==> config.mk <==
export PLATFORM = ihp-sg13g2
export DESIGN_NAME = rx_drain_ctrl_flat
export DESIGN_NICKNAME = d
export VERILOG_FILES = /design/src/rtl/rx_drain_ctrl_pkg.sv /design/src/rtl/rx_drain_ctrl_if.sv /design/src/rtl/rx_stall_timer.sv /design/src/rtl/rx_drain_ctrl.sv /design/src/flat_wrapper.sv
export SDC_FILE = /design/constraint.sdc
export NUM_CORES = 1
export LEC_CHECK = 0
export ABC_AREA = 0
export CORE_MARGIN = 25
export CORE_UTILIZATION = 62
export CTS_CLUSTER_DIAMETER = 40
export CTS_CLUSTER_SIZE = 7
export DETAILED_ROUTE_END_ITERATION = 8
export DONT_BUFFER_PORTS = 1
export PLACE_DENSITY = 0.79
export SLEW_MARGIN = 20
export SYNTH_ARGS = -nofsm -noshare
export SYNTH_HDL_FRONTEND = slang
export SYNTH_SLANG_ARGS = --single-unit
==> constraint.sdc <==
create_clock -name clk -period 2.5 [get_ports clk]
set_input_delay 0.5 -clock clk [delete_from_list [all_inputs] [get_ports clk]]
set_output_delay 0.5 -clock clk [all_outputs]
set_load 0.02 [all_outputs]
==> src/rtl/rx_drain_ctrl_pkg.sv <==
// rx_drain_ctrl_pkg
// Shared definitions for the receive-drain sequencer: FSM state encoding,
// frame-info field offsets, default parameters and a saturating increment.
// No ports.
package rx_drain_ctrl_pkg;

  // One-hot state encoding.
  typedef enum logic [6:0] {
    IDLE     = 7'b0000001,
    INFO_RD  = 7'b0000010,
    INFO_LAT = 7'b0000100,
    BYTE_RD  = 7'b0001000,
    BYTE_LAT = 7'b0010000,
    OUT      = 7'b0100000,
    FLUSH    = 7'b1000000
  } stateT;

  // Frame-info word layout: [27:16] byte count, [15:4] ms stamp, [3:0] 0.1 ms stamp.
  localparam int INFO_W    = 28;
  localparam int LEN_MSB   = 27;
  localparam int LEN_LSB   = 16;
  localparam int STAMP_MSB = 15;

  localparam int          DEF_LEN_W       = 12;
  localparam logic [15:0] DEF_STALL_LIMIT = 16'd4096;

  function automatic logic [7:0] satInc8(input logic [7:0] v);
    return (v == 8'hFF) ? v : v + 8'd1;
  endfunction

endpackage

==> src/rtl/rx_drain_ctrl_if.sv <==
// rx_drain_ctrl_if
// Bundles the receive-FIFO side, frame-info FIFO side and the downstream
// byte stream of rx_drain_ctrl.
//   master : the drain sequencer (drives strobes and the output stream)
//   slave  : the environment (FIFOs, receive core, downstream consumer)
// Stream rule: a byte transfers on every rising clk edge where
// p_Valid_o & p_Ready_i; once raised, p_Valid_o and Data_o hold until that
// transfer (or until an abort withdraws the byte).
interface rx_drain_ctrl_if #(
  parameter int LEN_W = 12
);
  import rx_drain_ctrl_pkg::*;

  logic              p_Enable_i;
  logic              p_FrameMode_i;
  logic [7:0]        RxData_i;
  logic              p_RxEmpty_i;
  logic              p_RxOver_i;
  logic [INFO_W-1:0] RxFrameInfo_i;
  logic              p_RxFrameEmpty_i;
  logic              n_Rd_o;
  logic              n_RxFrameInfo_Rd_o;
  logic              n_Clr_o;
  logic [7:0]        Data_o;
  logic              p_Valid_o;
  logic              p_Ready_i;
  logic              p_Last_o;
  logic [LEN_W-1:0]  FrameLen_o;
  logic [15:0]       FrameStamp_o;
  logic              p_FrameDone_o;
  logic              p_Abort_o;
  logic [7:0]        AbortCnt_o;

  modport master (
    input  p_Enable_i, p_FrameMode_i, RxData_i, p_RxEmpty_i, p_RxOver_i,
           RxFrameInfo_i, p_RxFrameEmpty_i, p_Ready_i,
    output n_Rd_o, n_RxFrameInfo_Rd_o, n_Clr_o, Data_o, p_Valid_o, p_Last_o,
           FrameLen_o, FrameStamp_o, p_FrameDone_o, p_Abort_o, AbortCnt_o
  );

  modport slave (
    output p_Enable_i, p_FrameMode_i, RxData_i, p_RxEmpty_i, p_RxOver_i,
           RxFrameInfo_i, p_RxFrameEmpty_i, p_Ready_i,
    input  n_Rd_o, n_RxFrameInfo_Rd_o, n_Clr_o, Data_o, p_Valid_o, p_Last_o,
           FrameLen_o, FrameStamp_o, p_FrameDone_o, p_Abort_o, AbortCnt_o
  );

endinterface

==> src/rtl/rx_stall_timer.sv <==
// rx_stall_timer
// 16-bit up-counter used to time how long a wait condition persists.
//   clk, rst : clock, asynchronous active-high reset
//   clr      : return the count to zero (wins over en)
//   en       : count this cycle (saturates at 16'hFFFF)
//   limit    : cycle budget
//   hit      : high in the counting cycle that brings the count to limit
module rx_stall_timer (
  input  logic        clk,
  input  logic        rst,
  input  logic        clr,
  input  logic        en,
  input  logic [15:0] limit,
  output logic        hit
);

  logic [15:0] count;

  always_ff @(posedge clk or posedge rst) begin
    if (rst) begin
      count <= '0;
    end else if (clr) begin
      count <= '0;
    end else if (en && (count != 16'hFFFF)) begin
      count <= count + 16'd1;
    end
  end

  // Compare against the post-increment value so the caller can react in the
  // same cycle the limit-th waiting cycle occurs.
  assign hit = en && (({1'b0, count} + 17'd1) >= {1'b0, limit});

endmodule

==> src/rtl/rx_drain_ctrl.sv <==
// rx_drain_ctrl
// Empties the receive datapath. Frame mode: pop one frame-info word, then read
// exactly that many bytes and stream them with last-byte marking and the
// frame's length/timestamp sideband. Byte mode: stream each byte as it arrives.
// Overflow, a stalled frame or a mid-frame disable clears the byte FIFO and
// returns to IDLE; the frame-info FIFO is left alone so the next frame
// resynchronises from its own info word.
// Ports:
//   clk, rst : clock, asynchronous active-high reset
//   bus      : rx_drain_ctrl_if master (FIFO strobes/flags, byte stream, status)
//   dbgState : current FSM state
module rx_drain_ctrl
  import rx_drain_ctrl_pkg::*;
#(
  parameter logic [15:0] STALL_LIMIT = DEF_STALL_LIMIT,
  parameter int          LEN_W       = DEF_LEN_W
) (
  input  logic           clk,
  input  logic           rst,
  rx_drain_ctrl_if.master bus,
  output stateT          dbgState
);

  stateT            state;
  logic             frameMode;
  logic [LEN_W-1:0] remaining;
  logic [LEN_W-1:0] infoLen;

  logic overReq;
  logic readOk;
  logic stallEn;
  logic stallHit;
  logic handshake;
  logic flushReq;

  assign infoLen   = bus.RxFrameInfo_i[LEN_LSB +: LEN_W];
  assign handshake = bus.p_Valid_o && bus.p_Ready_i;
  assign overReq   = bus.p_RxOver_i && (state != IDLE) && (state != FLUSH);
  assign readOk    = (state == BYTE_RD) && bus.p_Enable_i && !bus.p_RxEmpty_i && !overReq;
  assign stallEn   = (state == BYTE_RD) && bus.p_Enable_i && bus.p_RxEmpty_i && !overReq;

  // The byte strobe depends on the live empty flag: BYTE_RD holds while the
  // FIFO is empty, so the read cannot be decided a cycle early. Every other
  // strobe is registered.
  assign bus.n_Rd_o = !readOk;

  // Any condition that abandons the current frame through FLUSH. A disable in
  // byte mode needs no clear: nothing is half-delivered, so it just idles.
  assign flushReq = overReq
                 || stallHit
                 || ((state == BYTE_RD) && !bus.p_Enable_i && frameMode)
                 || ((state == OUT) && handshake && !bus.p_Last_o && !bus.p_Enable_i);

  rx_stall_timer u_stallTimer (
    .clk   (clk),
    .rst   (rst),
    .clr   (!stallEn),
    .en    (stallEn),
    .limit (STALL_LIMIT),
    .hit   (stallHit)
  );

  always_ff @(posedge clk or posedge rst) begin
    if (rst) begin
      state                  <= IDLE;
      frameMode              <= 1'b0;
      remaining              <= '0;
      bus.n_RxFrameInfo_Rd_o <= 1'b1;
      bus.n_Clr_o            <= 1'b1;
      bus.Data_o             <= '0;
      bus.p_Valid_o          <= 1'b0;
      bus.p_Last_o           <= 1'b0;
      bus.FrameLen_o         <= '0;
      bus.FrameStamp_o       <= '0;
      bus.p_FrameDone_o      <= 1'b0;
      bus.p_Abort_o          <= 1'b0;
      bus.AbortCnt_o         <= '0;
    end else begin
      bus.n_RxFrameInfo_Rd_o <= 1'b1;
      bus.n_Clr_o            <= 1'b1;
      bus.p_FrameDone_o      <= 1'b0;
      bus.p_Abort_o          <= 1'b0;

      if (flushReq) begin
        // Clear strobe and abort pulse line up with the single FLUSH cycle.
        state          <= FLUSH;
        bus.n_Clr_o    <= 1'b0;
        bus.p_Abort_o  <= 1'b1;
        bus.AbortCnt_o <= satInc8(bus.AbortCnt_o);
        bus.p_Valid_o  <= 1'b0;
      end else begin
        unique case (state)
          IDLE: begin
            if (bus.p_Enable_i) begin
              if (bus.p_FrameMode_i && !bus.p_RxFrameEmpty_i) begin
                frameMode              <= 1'b1;
                bus.n_RxFrameInfo_Rd_o <= 1'b0;
                state                  <= INFO_RD;
              end else if (!bus.p_FrameMode_i && !bus.p_RxEmpty_i) begin
                frameMode <= 1'b0;
                state     <= BYTE_RD;
              end
            end
          end

          INFO_RD: state <= INFO_LAT;

          INFO_LAT: begin
            bus.FrameLen_o   <= infoLen;
            bus.FrameStamp_o <= bus.RxFrameInfo_i[STAMP_MSB:0];
            remaining        <= infoLen;
            if (infoLen == '0) begin
              bus.p_FrameDone_o <= 1'b1;
              state             <= IDLE;
            end else begin
              state <= BYTE_RD;
            end
          end

          BYTE_RD: begin
            if (!bus.p_Enable_i) begin
              state <= IDLE;
            end else if (!bus.p_RxEmpty_i) begin
              state <= BYTE_LAT;
            end
          end

          BYTE_LAT: begin
            bus.Data_o    <= bus.RxData_i;
            bus.p_Valid_o <= 1'b1;
            bus.p_Last_o  <= !frameMode || (remaining == LEN_W'(1));
            state         <= OUT;
          end

          OUT: begin
            if (handshake) begin
              bus.p_Valid_o <= 1'b0;
              if (remaining != '0) begin
                remaining <= remaining - LEN_W'(1);
              end
              if (bus.p_Last_o) begin
                bus.p_FrameDone_o <= frameMode;
                state             <= IDLE;
              end else begin
                state <= BYTE_RD;
              end
            end
          end

          FLUSH: state <= IDLE;

          default: state <= IDLE;
        endcase
      end
    end
  end

  assign dbgState = state;

endmodule

==> src/flat_wrapper.sv <==
// flat-port wrapper written by rule: the top's interface ports become plain ports
module rx_drain_ctrl_flat import rx_drain_ctrl_pkg::*;
#(
  parameter logic [15:0] STALL_LIMIT = DEF_STALL_LIMIT,
  parameter int          LEN_W       = DEF_LEN_W
)
  (clk, rst, dbgState, bus_p_Enable_i, bus_p_FrameMode_i, bus_RxData_i, bus_p_RxEmpty_i, bus_p_RxOver_i, bus_RxFrameInfo_i, bus_p_RxFrameEmpty_i, bus_p_Ready_i, bus_n_Rd_o, bus_n_RxFrameInfo_Rd_o, bus_n_Clr_o, bus_Data_o, bus_p_Valid_o, bus_p_Last_o, bus_FrameLen_o, bus_FrameStamp_o, bus_p_FrameDone_o, bus_p_Abort_o, bus_AbortCnt_o);
  rx_drain_ctrl_if #(.LEN_W(LEN_W)) bus_i ();
  input  logic clk;
  input  logic rst;
  output stateT dbgState;
  input wire logic [$bits(bus_i.p_Enable_i)-1:0] bus_p_Enable_i;
  input wire logic [$bits(bus_i.p_FrameMode_i)-1:0] bus_p_FrameMode_i;
  input wire logic [$bits(bus_i.RxData_i)-1:0] bus_RxData_i;
  input wire logic [$bits(bus_i.p_RxEmpty_i)-1:0] bus_p_RxEmpty_i;
  input wire logic [$bits(bus_i.p_RxOver_i)-1:0] bus_p_RxOver_i;
  input wire logic [$bits(bus_i.RxFrameInfo_i)-1:0] bus_RxFrameInfo_i;
  input wire logic [$bits(bus_i.p_RxFrameEmpty_i)-1:0] bus_p_RxFrameEmpty_i;
  input wire logic [$bits(bus_i.p_Ready_i)-1:0] bus_p_Ready_i;
  output wire logic [$bits(bus_i.n_Rd_o)-1:0] bus_n_Rd_o;
  output wire logic [$bits(bus_i.n_RxFrameInfo_Rd_o)-1:0] bus_n_RxFrameInfo_Rd_o;
  output wire logic [$bits(bus_i.n_Clr_o)-1:0] bus_n_Clr_o;
  output wire logic [$bits(bus_i.Data_o)-1:0] bus_Data_o;
  output wire logic [$bits(bus_i.p_Valid_o)-1:0] bus_p_Valid_o;
  output wire logic [$bits(bus_i.p_Last_o)-1:0] bus_p_Last_o;
  output wire logic [$bits(bus_i.FrameLen_o)-1:0] bus_FrameLen_o;
  output wire logic [$bits(bus_i.FrameStamp_o)-1:0] bus_FrameStamp_o;
  output wire logic [$bits(bus_i.p_FrameDone_o)-1:0] bus_p_FrameDone_o;
  output wire logic [$bits(bus_i.p_Abort_o)-1:0] bus_p_Abort_o;
  output wire logic [$bits(bus_i.AbortCnt_o)-1:0] bus_AbortCnt_o;
  assign bus_i.p_Enable_i = bus_p_Enable_i;
  assign bus_i.p_FrameMode_i = bus_p_FrameMode_i;
  assign bus_i.RxData_i = bus_RxData_i;
  assign bus_i.p_RxEmpty_i = bus_p_RxEmpty_i;
  assign bus_i.p_RxOver_i = bus_p_RxOver_i;
  assign bus_i.RxFrameInfo_i = bus_RxFrameInfo_i;
  assign bus_i.p_RxFrameEmpty_i = bus_p_RxFrameEmpty_i;
  assign bus_i.p_Ready_i = bus_p_Ready_i;
  assign bus_n_Rd_o = bus_i.n_Rd_o;
  assign bus_n_RxFrameInfo_Rd_o = bus_i.n_RxFrameInfo_Rd_o;
  assign bus_n_Clr_o = bus_i.n_Clr_o;
  assign bus_Data_o = bus_i.Data_o;
  assign bus_p_Valid_o = bus_i.p_Valid_o;
  assign bus_p_Last_o = bus_i.p_Last_o;
  assign bus_FrameLen_o = bus_i.FrameLen_o;
  assign bus_FrameStamp_o = bus_i.FrameStamp_o;
  assign bus_p_FrameDone_o = bus_i.p_FrameDone_o;
  assign bus_p_Abort_o = bus_i.p_Abort_o;
  assign bus_AbortCnt_o = bus_i.AbortCnt_o;
  rx_drain_ctrl #(.STALL_LIMIT(STALL_LIMIT), .LEN_W(LEN_W)) u_core (.clk(clk), .rst(rst), .bus(bus_i), .dbgState(dbgState));
endmodule
=== Word level (Yosys, flattened, before mapping) ===
Index checks and enable logic that the tools add are counted.

* Register bits after elaboration: 86
* Input port bits: 44

* Add/subtract/negate cells: 4
* Order comparisons: 1
* Eq/ne operators: 18
* Muxes and demuxes: 31
* Bitwise operators: 2
* Reduce and logical (&&, ||, !) cells: 41

{| class="wikitable"
|+ Operator list
! kind !! count
|-
| two-way mux 7 bit || 7
|-
| case mux 7 bit (6 select lines) || 1
|-
| two-way mux 16 bit || 2
|-
| two-way mux 12 bit || 2
|-
| case mux 12 bit (2 select lines) || 1
|-
| adder 16 x 1 -> 17 bit (second input constant) || 1
|-
| greater-or-equal comparator 17 x 13 -> 1 bit (second input constant) || 1
|-
| logical AND 1 bit || 17
|-
| adder 16 x 1 -> 16 bit (second input constant) || 1
|-
| inequality test 16 bit (second input constant) || 1
|-
| two-way mux 1 bit || 14
|-
| equality test 12 x 1 -> 1 bit (second input constant) || 1
|-
| logical NOT 12 bit || 1
|-
| AND reduction 4 bit || 3
|-
| nonzero test 12 bit || 1
|-
| subtractor 12 x 1 -> 12 bit (second input constant) || 1
|-
| adder 8 x 1 -> 8 bit (second input constant) || 1
|-
| equality test 8 bit (second input constant) || 1
|-
| logical NOT 1 bit || 8
|-
| two-way mux 4 bit || 2
|-
| AND reduction 2 bit || 4
|-
| equality test 7 x 1 -> 1 bit (second input constant) || 1
|-
| equality test 7 x 2 -> 1 bit (second input constant) || 1
|-
| equality test 7 x 3 -> 1 bit (second input constant) || 1
|-
| 16 further kinds || 23
|}

=== Logic depth before layout (Yosys ltp) ===
Gate-level depths: netlist of the first run.

* Depth after elaboration: 11
* Depth in mapped cells: 12

=== Cells and area by module ===
Synthesis of the first run repeated with hierarchy kept, for this count alone.

* Cell total of the unflattened synthesis: 532
* Area, all modules: 8872.2 um^2

{| class="wikitable"
|+ Modules (own cells, without submodules)
! module !! instances !! cells an instance !! area each (um^2)
|-
| rx_drain_ctrl || 1 || 312 || 6054.5
|-
| rx_stall_timer || 1 || 220 || 2817.6
|}

=== Worst setup path after synthesis of the first run ===
Ideal clock, no wire load.

* Path kind: register -> output
* Start: reg u_core.state[1], in the netlist u_core.dbgState[1]
* End: out bus_n_Rd_o
* Arrival: 1.278 ns
* Data required time: 2.000 ns
* Slack: 0.722 ns
* Stages on the path, launching flop included: 9
* Path buffers: 3
* Cell sequence: dfrbpq_1 > buf_4 > nor3_2 > nand4_1 > a21o_1 > a221oi_1 > buf_4 > buf_2 > nand3_1

* Longest elaborated chain between the ends: 6
* Elaborated cells between the ends (all ways): 10

{| class="wikitable"
|+ Ends and longest elaborated chain
! item !! line !! text
|-
| start: declaration || rx_drain_ctrl.sv:24 || <nowiki>stateT state;</nowiki>
|-
| start signal: assignment || rx_drain_ctrl.sv:65 || <nowiki>state <= IDLE;</nowiki>
|-
| start signal: assignment || rx_drain_ctrl.sv:86 || <nowiki>state <= FLUSH;</nowiki>
|-
| start signal: assignment || rx_drain_ctrl.sv:98 || <nowiki>state <= INFO_RD;</nowiki>
|-
| inequality test 7 x 1 -> 1 bit || rx_drain_ctrl.sv:38 || <nowiki>assign overReq = bus.p_RxOver_i && (state != IDLE) && (state != FLUSH);</nowiki>
|-
| logical AND 1 bit (2 in a row) || rx_drain_ctrl.sv:38 ||
|-
| logical NOT 1 bit || rx_drain_ctrl.sv:39 || <nowiki>assign readOk = (state == BYTE_RD) && bus.p_Enable_i && !bus.p_RxEmpty_i && !overReq;</nowiki>
|-
| logical AND 1 bit * || rx_drain_ctrl.sv:39 ||
|-
| logical NOT 1 bit * || rx_drain_ctrl.sv:45 || <nowiki>assign bus.n_Rd_o = !readOk;</nowiki>
|-
| end: declaration || flat_wrapper.sv:20 || <nowiki>output wire logic [$bits(bus_i.n_Rd_o)-1:0] bus_n_Rd_o;</nowiki>
|}

Mark *: on every way between the ends. The rest lies on a longest branch, timed or not.

=== Final worst setup path of the first run ===
* Start: reg u_core.state[3], in the netlist u_core.dbgState[3]
* End: out bus_n_Rd_o

The elaborated chain is that of the path after synthesis.

==> results.json, run 1 <==
{
  "ys_seq_elements": 86,
  "power.density_nw_per_um2": 495,
  "dieWidth_microns": 163,
  "outcome": "finished, violations left",
  "dp_hpwl_microns": 11900,
  "syn_inst": 415,
  "end_kind": "output pin",
  "antenna_cells": 0,
  "tapCellCount": 0,
  "post_drt_via_cell_ratio": 7.18,
  "p_switching_mw": 1.03,
  "arrival_ns": 1.77,
  "cts_inserted_buffers": 17,
  "fmax_mhz": 440,
  "drt-initial-drc-count": 363,
  "slew_headroom_pct": 86.0,
  "ir_worst_vdd_v": 0.00492,
  "clk_pin_slew_ns": 0.03,
  "cts_resized": 0,
  "grt_pass1_vias": 3221,
  "regArea_sq_um": 4210,
  "synth_top_area_share_pct": 53.6,
  "maxCapViolations": 0,
  "startpoint_type": "flip-flop",
  "hp-class": "in2reg",
  "crit_type": "reg2out",
  "cts_post_setup_buffers_inserted": 0,
  "core_sq_um": 12300,
  "cts_tree": "done",
  "track_usage_pct": 7.82,
  "drc": 0,
  "cts.sinks": 86,
  "crit_required_ns": 2.00,
  "initial_utilization_pct": 64.2,
  "routed_wl_microns": 15100,
  "synth_top_area_cell": "dfrbpq_1",
  "combPwrFrac_pct": 15.1,
  "critPathMaxFanout": 8,
  "rows": 29,
  "fin_crit_ns": 2.27,
  "synth_area_leaders": "dfrbpq_1, mux2_1, a21oi_1, o21ai_1, nor2_1",
  "setup_violations": 0,
  "p_clk_share_pct": 20.9,
  "clk_latency_ns": 0.34,
  "clockRootBuffer": "buf_4",
  "drv_fanout": 1,
  "nFillCells": 558,
  "finalNetCount": 494,
  "tightest_slew_ns": 0.351,
  "final_area_sq_um": 8210,
  "clock_skew_ns": 0.00532,
  "grt_first_pass_wirelength_microns": 23000,
  "violations": "fanout limit",
  "die-height_microns": 163,
  "p_int_mw": 3.04,
  "slew_viol_final": 0,
  "synth_commonest_cells": "dfrbpq_1, mux2_1, nor2_1, a21oi_1, nand2_1",
  "grt_antenna_before_repair": 0,
  "syn_nets": 459,
  "synth_most_common_cell": "dfrbpq_1",
  "gp_congestion": 0.587,
  "finalCritPeriodShare_pct": 91.0,
  "ys_seq_area_share_pct": 53.6,
  "grt_overflow": 0,
  "drt_first_pass_iters": 4,
  "cts_hold_buf": 0,
  "yosys_warnings": 1,
  "grt_setup_unrepaired": "false",
  "swShare_pct": 25.3,
  "port_buffers": 0,
  "cts_buffer_depth": 2,
  "p_seq_share_pct": 63.9,
  "area_growth_pct": 4.41,
  "die-area_sq_um": 26500,
  "ys.flop_type": "dfrbpq_1",
  "drtAntennaViolNets": 0,
  "p_leak_nw": 301,
  "layout-drive-gt1-share_pct": 5.46,
  "synth_area_per_cell_sq_um": 19.0,
  "ys_types": 34,
  "dpl-instance-area_sq_um": 7750,
  "grt_max_degree": 17,
  "vias": 3290,
  "tns_ns": 0,
  "multi_input_area_sq_um": 3140,
  "wire_per_inst_microns": 32.9,
  "synth_area_sq_um": 7870,
  "hold_violations": 0,
  "htreeDepth": 4,
  "ios": 102
}
## sequential cells by signal (all words and copies together), names as in the netlist, 7 cells and up
signal,flops
u_core.bus.Data_o,8
u_core.remaining,12
u_core.bus.FrameLen_o,12
u_core.u_stallTimer.count,16
u_core.bus.FrameStamp_o,16
u_core.bus.AbortCnt_o,8
u_core.dbgState,7
## through the flow
stage          util, %  std cells  worst slack [ns]  hold WS, ns  power (mW)
3_5_place_dp      63.2        429             0.376        0.298        3.23
2_1_floorplan        -        415             0.304        0.271        3.09
3_3_place_gp      63.2        429             0.456        0.292        3.21
6_report          67.0        458             0.225        0.271        4.07
5_1_grt           67.0        458            0.0663        0.249        4.26
4_1_cts           66.9        456            0.0630        0.259        4.09
## power groups by stage
| stage | clock [mW] | sequential, mW | combinational (mW) |
|---|---|---|---|
| final | 0.852 | 2.60 | 0.616 |
| after global routing | 0.924 | 2.64 | 0.691 |
| after CTS | 0.870 | 2.61 | 0.608 |
| after detailed placement | 0 | 2.63 | 0.604 |
| after global placement | 0 | 2.62 | 0.585 |
| after floorplan | 0 | 2.55 | 0.539 |
## final timing paths
path                                 startpoint                            end  slack, ns  cells after the start
setup / recovery             u_core.dbgState[3]                     bus_n_Rd_o       0.23                      7
hold / removal                bus_p_FrameMode_i               u_core.frameMode       0.27                      2
setup reg to reg             u_core.dbgState[1]     u_core.bus.FrameStamp_o[4]       0.37                     10
hold reg to reg            u_core.remaining[11]           u_core.remaining[11]       0.31                      2
max in group asynchronous                   rst  u_core.u_stallTimer.count[10]       1.41                      4
min in group asynchronous                   rst             u_core.bus.n_Clr_o       0.43                      1
## placed cells by master, fill, tap and decap left out, drive strengths merged
| cell type | instances |
|---|---|
| or4 | 2 |
| and3 | 4 |
| nand3 | 20 |
| nor2 | 34 |
| nand3b | 2 |
| nor3 | 9 |
| buf | 59 |
| mux2 | 42 |
| and2 | 3 |
| dfrbpq | 86 |
| a21o | 3 |
| or3 | 3 |
| or2 | 5 |
| a21oi | 28 |
| and4 | 5 |
| xor2 | 7 |
| o21ai | 26 |
| a22oi | 9 |
| nor2b | 6 |
| nor4 | 14 |
| xnor2 | 6 |
| nand2 | 27 |
| nand4 | 15 |
| nand2b | 12 |
| inv | 28 |
| a221oi | 3 |
## logic make-up after synthesis
logic type	count (synthesis)	share of synthesized area [%]
multiplexers	42	9.69
AND/OR/NAND/NOR	161	19.3
AO/OA/AOI/OAI	69	8.51
XOR/XNOR	13	2.40
buffers and inverters	44	6.57
flip-flops	86	53.6
## metal layers
metal,vias to the layer above,share of wire [%],track usage (%),wire (microns)
Metal1,1615,-,-,-
Metal2,1559,52,20.4,7810
Metal3,114,44,11.7,6650
Metal4,2,4.0,0.310,608
Metal5,-,0.13,0,19
## final cells by class
cell class,count,area share (%)
multi-input cells,285,38.2
repair buffers,42,3.73
flip-flops and latches,86,51.3
clock buffers,17,4.77
inverters,18,1.35
clock inverters,10,0.663
## worst max-delay path: stages (launching register included)
cell and delay [ns]:
dfrbpq_1 0.24, buf_1 0.16, or3_1 0.18, nor3_1 0.28, a22oi_1 0.17, a22oi_1 0.10
nand2_1 0.14, nand3_1 0.17
Power figures use the tool's default switching activity.
==> run 2, diff against run 1 <==
- PLACE_DENSITY: 0.79 -> 0.82
==> run 2 against run 1 <==
The flow still finishes with violations (fanout limit). Final cell count shrank 0.44%. Combinational power shrank 1%. Critical path depth grew 1. Core utilization shrank 0.12 points. Die area is the same. Flip-flop and latch count is the same. Wire length grew 2.0%. Sequential share of layout area grew 0.091 points. First-iteration DRC count shrank 16%. Sequential power is essentially flat.
==> results.json, run 2 (synthesis results as in run 1) <==
{
  "violations": "fanout limit",
  "core_sq_um": 12300,
  "antenna_cells": 0,
  "multi_input_area_sq_um": 3140,
  "rrSetupSlack_ns": 0.33,
  "grt_antenna_before_repair": 0,
  "hold_violations": 0,
  "initial_utilization_pct": 64.2,
  "slew_viol_final": 0,
  "cts_hold_buf": 0,
  "die-area_sq_um": 26500,
  "drt-initial-drc-count": 306,
  "finalCritPeriodShare_pct": 92.7,
  "dp_hpwl_microns": 12300,
  "fin_crit_ns": 2.32,
  "cts_tree": "done",
  "drtAntennaViolNets": 0,
  "regArea_sq_um": 4210,
  "outcome": "finished, violations left",
  "clk_latency_ns": 0.34,
  "setup_violations": 0,
  "p_leak_nw": 298,
  "drt_first_pass_iters": 4,
  "grt_overflow": 0,
  "ir_worst_vdd_v": 0.00353,
  "drc": 0,
  "htreeDepth": 4,
  "critPathMaxFanout": 8,
  "arrival_ns": 1.82,
  "startpoint_type": "flip-flop",
  "final_common_cell": "dfrbpq_1",
  "crit_required_ns": 2.00,
  "power.density_nw_per_um2": 495,
  "finalNetCount": 492,
  "port_buffers": 0,
  "nFillCells": 581,
  "track_usage_pct": 8.02,
  "grt_max_degree": 17,
  "layout-drive-gt1-share_pct": 5.48,
  "dieWidth_microns": 163,
  "ios": 102,
  "area_growth_pct": 4.22,
  "clock_skew_ns": 0.0108,
  "tns_ns": 0,
  "cts.sinks": 86,
  "tapCellCount": 0,
  "power_mw": 4.06,
  "grt_pass1_vias": 3212,
  "rows": 29,
  "end_kind": "output pin",
  "cts_inserted_buffers": 17,
  "slew_headroom_pct": 80.9,
  "grt_first_pass_wirelength_microns": 23600,
  "largest_registers": "u_core.bus.FrameStamp_o: 16 flops, u_core.u_stallTimer.count: 16 flops",
  "clk_pin_slew_ns": 0.03,
  "hp-class": "in2reg",
  "gp_congestion": 0.560,
  "vias": 3285,
  "routed_wl_microns": 15400,
  "tightest_slew_ns": 0.479,
  "wire_per_inst_microns": 33.8,
  "post_drt_via_cell_ratio": 7.20,
  "cts_buffer_depth": 2,
  "drv_fanout": 1,
  "clockRootBuffer": "buf_4",
  "crit_type": "reg2out",
  "fmax_mhz": 431,
  "die-height_microns": 163,
  "maxCapViolations": 0,
  "grt_setup_unrepaired": "false",
  "layout_common_cells": "dfrbpq_1, mux2_1, buf_1"
}
run 2: cell types whose count changed in the layout (fill, tap and decap cells not counted), sizes merged:
cell | previous run | this run
buf | 59 | 57
run 2: per-layer routing:
metal / GRT usage, % / wire (microns) / vias to the layer above
Metal1: - / - / 1609
Metal2: 21.4 / 8140 / 1548
Metal3: 11.6 / 6500 / 128
Metal4: 0.172 / 756 / 0
Metal5: 0 / 0 / -
run 2: worst max-delay path, cell delays in order, from the launching register on:
cell and delay (ns):
dfrbpq_1 0.28, buf_2 0.17, nand2b_1 0.12, nor3_1 0.10, buf_1 0.20, a22oi_1 0.14
a22oi_1 0.11, nand2_1 0.18, nand3_1 0.18
run 2: metrics by stage:
step                hold WS (ns)  util, %  setup slack (ns)  instances  instance area, sq um
finish                     0.278     66.9             0.182        456                  8200
floorplan                  0.271        -             0.304        415                  7870
global placement           0.288     63.1             0.412        427                  7740
global route               0.240     66.9            0.0256        456                  8200
CTS                        0.265     66.7           0.00308        454                  8180
detailed placement         0.304     63.1             0.289        427                  7740
run 2: final cells by class:
cell class / count / area share (%)
flip-flops and latches: 86 / 51.4
clock inverters: 10 / 0.664
repair buffers: 40 / 3.56
clock buffers: 17 / 4.78
inverters: 18 / 1.35
multi-input cells: 285 / 38.3
run 2: power by group:
group          switching (mW)  internal (mW)
Sequential              0.329           2.28
Combinational           0.345          0.262
Clock                   0.349          0.494
run 2: timing repair:
| action | in CTS | in global routing |
|---|---|---|
| setup endpoints to repair | 1 | 1 |
| pin swaps | 1 | 1 |
| gates resized for setup | 0 | 1 |
| cloned | 0 | 0 |
| setup buffers | 0 | 2 |
run 2: final timing paths:
path	startpoint	end	cells after the start
min in group asynchronous	rst	u_core.bus.Data_o[7]	1
worst min register to register	u_core.remaining[7]	u_core.remaining[7]	2
worst max register to register	u_core.dbgState[1]	u_core.bus.Data_o[0]	10
worst min-delay path	bus_p_FrameMode_i	u_core.frameMode	2
max in group asynchronous	rst	u_core.dbgState[0]	3
worst max-delay path	u_core.dbgState[5]	bus_n_Rd_o	8
==> run 3, diff against run 2 <==
- MAX_ROUTING_LAYER: default -> Metal4
==> run 3 against run 2 <==
The flow still finishes with violations (fanout limit). Highest routed layer unchanged. Largest power group unchanged. Clock power about the same. Flip-flop and latch count unchanged. Wire length about the same. Global-route usage up 3.1 points. Via count about the same. Power about the same. Register-to-register slack about the same. Combinational power about the same.
==> results.json, run 3 (synthesis results as in run 1) <==
{
  "power.density_nw_per_um2": 495,
  "fin_crit_ns": 2.34,
  "hp-class": "in2reg",
  "core_sq_um": 12300,
  "tapCellCount": 0,
  "routed_wl_microns": 15400,
  "regArea_sq_um": 4210,
  "cts_tree": "done",
  "cts_buffer_depth": 2,
  "slew_headroom_pct": 81.5,
  "holdPathStages": 2,
  "dp_hpwl_microns": 12300,
  "drtAntennaViolNets": 0,
  "layoutNonFillerInstCount": 456,
  "slew_viol_final": 0,
  "finalNetCount": 492,
  "wl_metal2_microns": 8110,
  "slowest_stage": "dfrbpq_1",
  "end_kind": "output pin",
  "htreeDepth": 4,
  "antenna_cells": 0,
  "area_growth_pct": 4.22,
  "grt_first_pass_wirelength_microns": 23700,
  "startpoint_type": "flip-flop",
  "crit_type": "reg2out",
  "wire_per_inst_microns": 33.7,
  "layout-drive-gt1-share_pct": 5.48,
  "maxCapViolations": 0,
  "vias": 3284,
  "crit_required_ns": 2.00,
  "rows": 29,
  "critPathMaxFanout": 8,
  "die-area_sq_um": 26500,
  "dr_wl_metal3_microns": 6560,
  "power_mw": 4.06,
  "track_usage_pct": 11.1,
  "die-height_microns": 163,
  "outcome": "finished, violations left",
  "ir_worst_vdd_v": 0.00354,
  "violations": "fanout limit",
  "setup_violations": 0,
  "grt_pass1_vias": 3232,
  "wl_metal4_microns": 713,
  "cts.sinks": 86,
  "multi_input_area_sq_um": 3140,
  "p_leak_nw": 298,
  "nFillCells": 581,
  "finalCritPeriodShare_pct": 93.5,
  "grt_setup_unrepaired": "false",
  "place_inst": 427,
  "clockRootBuffer": "buf_4",
  "cts_inserted_buffers": 17,
  "initial_utilization_pct": 64.2,
  "drt_first_pass_iters": 4,
  "clk_latency_ns": 0.34,
  "ios": 102,
  "crit_chain": "buf_2, nand2b_1, nor3_1, buf_1, a22oi_1, a22oi_1, nand2_1, nand3_1",
  "r2r_cells": 10,
  "grt_max_degree": 17,
  "drv_fanout": 1,
  "hold_violations": 0,
  "arrival_ns": 1.84,
  "grt_overflow": 0,
  "largest_registers": "u_core.bus.FrameStamp_o: 16 flops, u_core.u_stallTimer.count: 16 flops",
  "port_buffers": 0,
  "drt-initial-drc-count": 324,
  "layout_common_cells": "dfrbpq_1, mux2_1, buf_1",
  "post_drt_via_cell_ratio": 7.20,
  "cpPeakStageDelay_ns": 0.28,
  "gp_congestion": 0.699,
  "final_common_cell": "dfrbpq_1",
  "dieWidth_microns": 163,
  "tightest_slew_ns": 0.464,
  "grt_antenna_before_repair": 0,
  "clock_skew_ns": 0.00820,
  "fmax_mhz": 428,
  "tns_ns": 0,
  "drc": 0,
  "cpMostUsedCell": "a22oi_1",
  "clk_pin_slew_ns": 0.03
}
[run 3: cell counts in the layout (fill, tap and decap cells not counted)]
No cell type changed its count.
[run 3: routing by layer]
| metal | GRT usage, % | part of all wire [%] | vias to the layer above |
|---|---|---|---|
| Metal3 | 11.7 | 43 | 129 |
| Metal5 | - | 0 | - |
| Metal2 | 21.2 | 53 | 1544 |
| Metal4 | 0.155 | 4.6 | 0 |
| Metal1 | - | - | 1611 |
[run 3: what timing repair did]
item                       CTS  global route
hold buffers                 0             0
setup buffers                0             2
gates resized for setup      0             1
hold endpoints to repair     0             0
pin swaps                    1             1
setup endpoints to repair    1             1
[run 3: worst max-delay path, delay by kind of cell (launching register included)]
kind | cells | cell delay (ns)
buf+inv | 2 | 0.37
compound gates | 2 | 0.27
flops | 1 | 0.28
simple gates | 4 | 0.58
[run 3: metrics by stage]
stage	hold WS (ns)	instance area [sq um]	utilization (%)	worst slack [ns]
3_5_place_dp	0.304	7740	63.1	0.289
5_1_grt	0.242	8200	66.9	0.0291
4_1_cts	0.265	8180	66.7	0.00308
3_3_place_gp	0.288	7740	63.1	0.412
6_report	0.274	8200	66.9	0.164
2_1_floorplan	0.271	7870	-	0.304
[run 3: path summary, 6_finish.rpt]
path                                startpoint  slack, ns                    to
max                         u_core.dbgState[5]       0.16            bus_n_Rd_o
min                          bus_p_FrameMode_i       0.27      u_core.frameMode
max reg2reg                 u_core.dbgState[1]       0.34  u_core.bus.Data_o[0]
min reg2reg                u_core.remaining[7]       0.32   u_core.remaining[7]
max in group asynchronous                  rst       1.55    u_core.dbgState[4]
min in group asynchronous                  rst       0.42  u_core.bus.Data_o[7]
[run 3: where the power goes]
group	switching (mW)	internal [mW]	total (mW)
Clock	0.349	0.494	0.843
Sequential	0.328	2.28	2.61
Combinational	0.348	0.262	0.610
Total	1.03	3.03	4.06
[run 3: cell type report]
type                            instances  share of cell area [%]
Timing Repair Buffer                   40                    3.56
Multi-Input combinational cell        285                    38.3
Inverter                               18                    1.35
Clock inverter                         10                   0.664
Sequential cell                        86                    51.4
Clock buffer                           17                    4.78
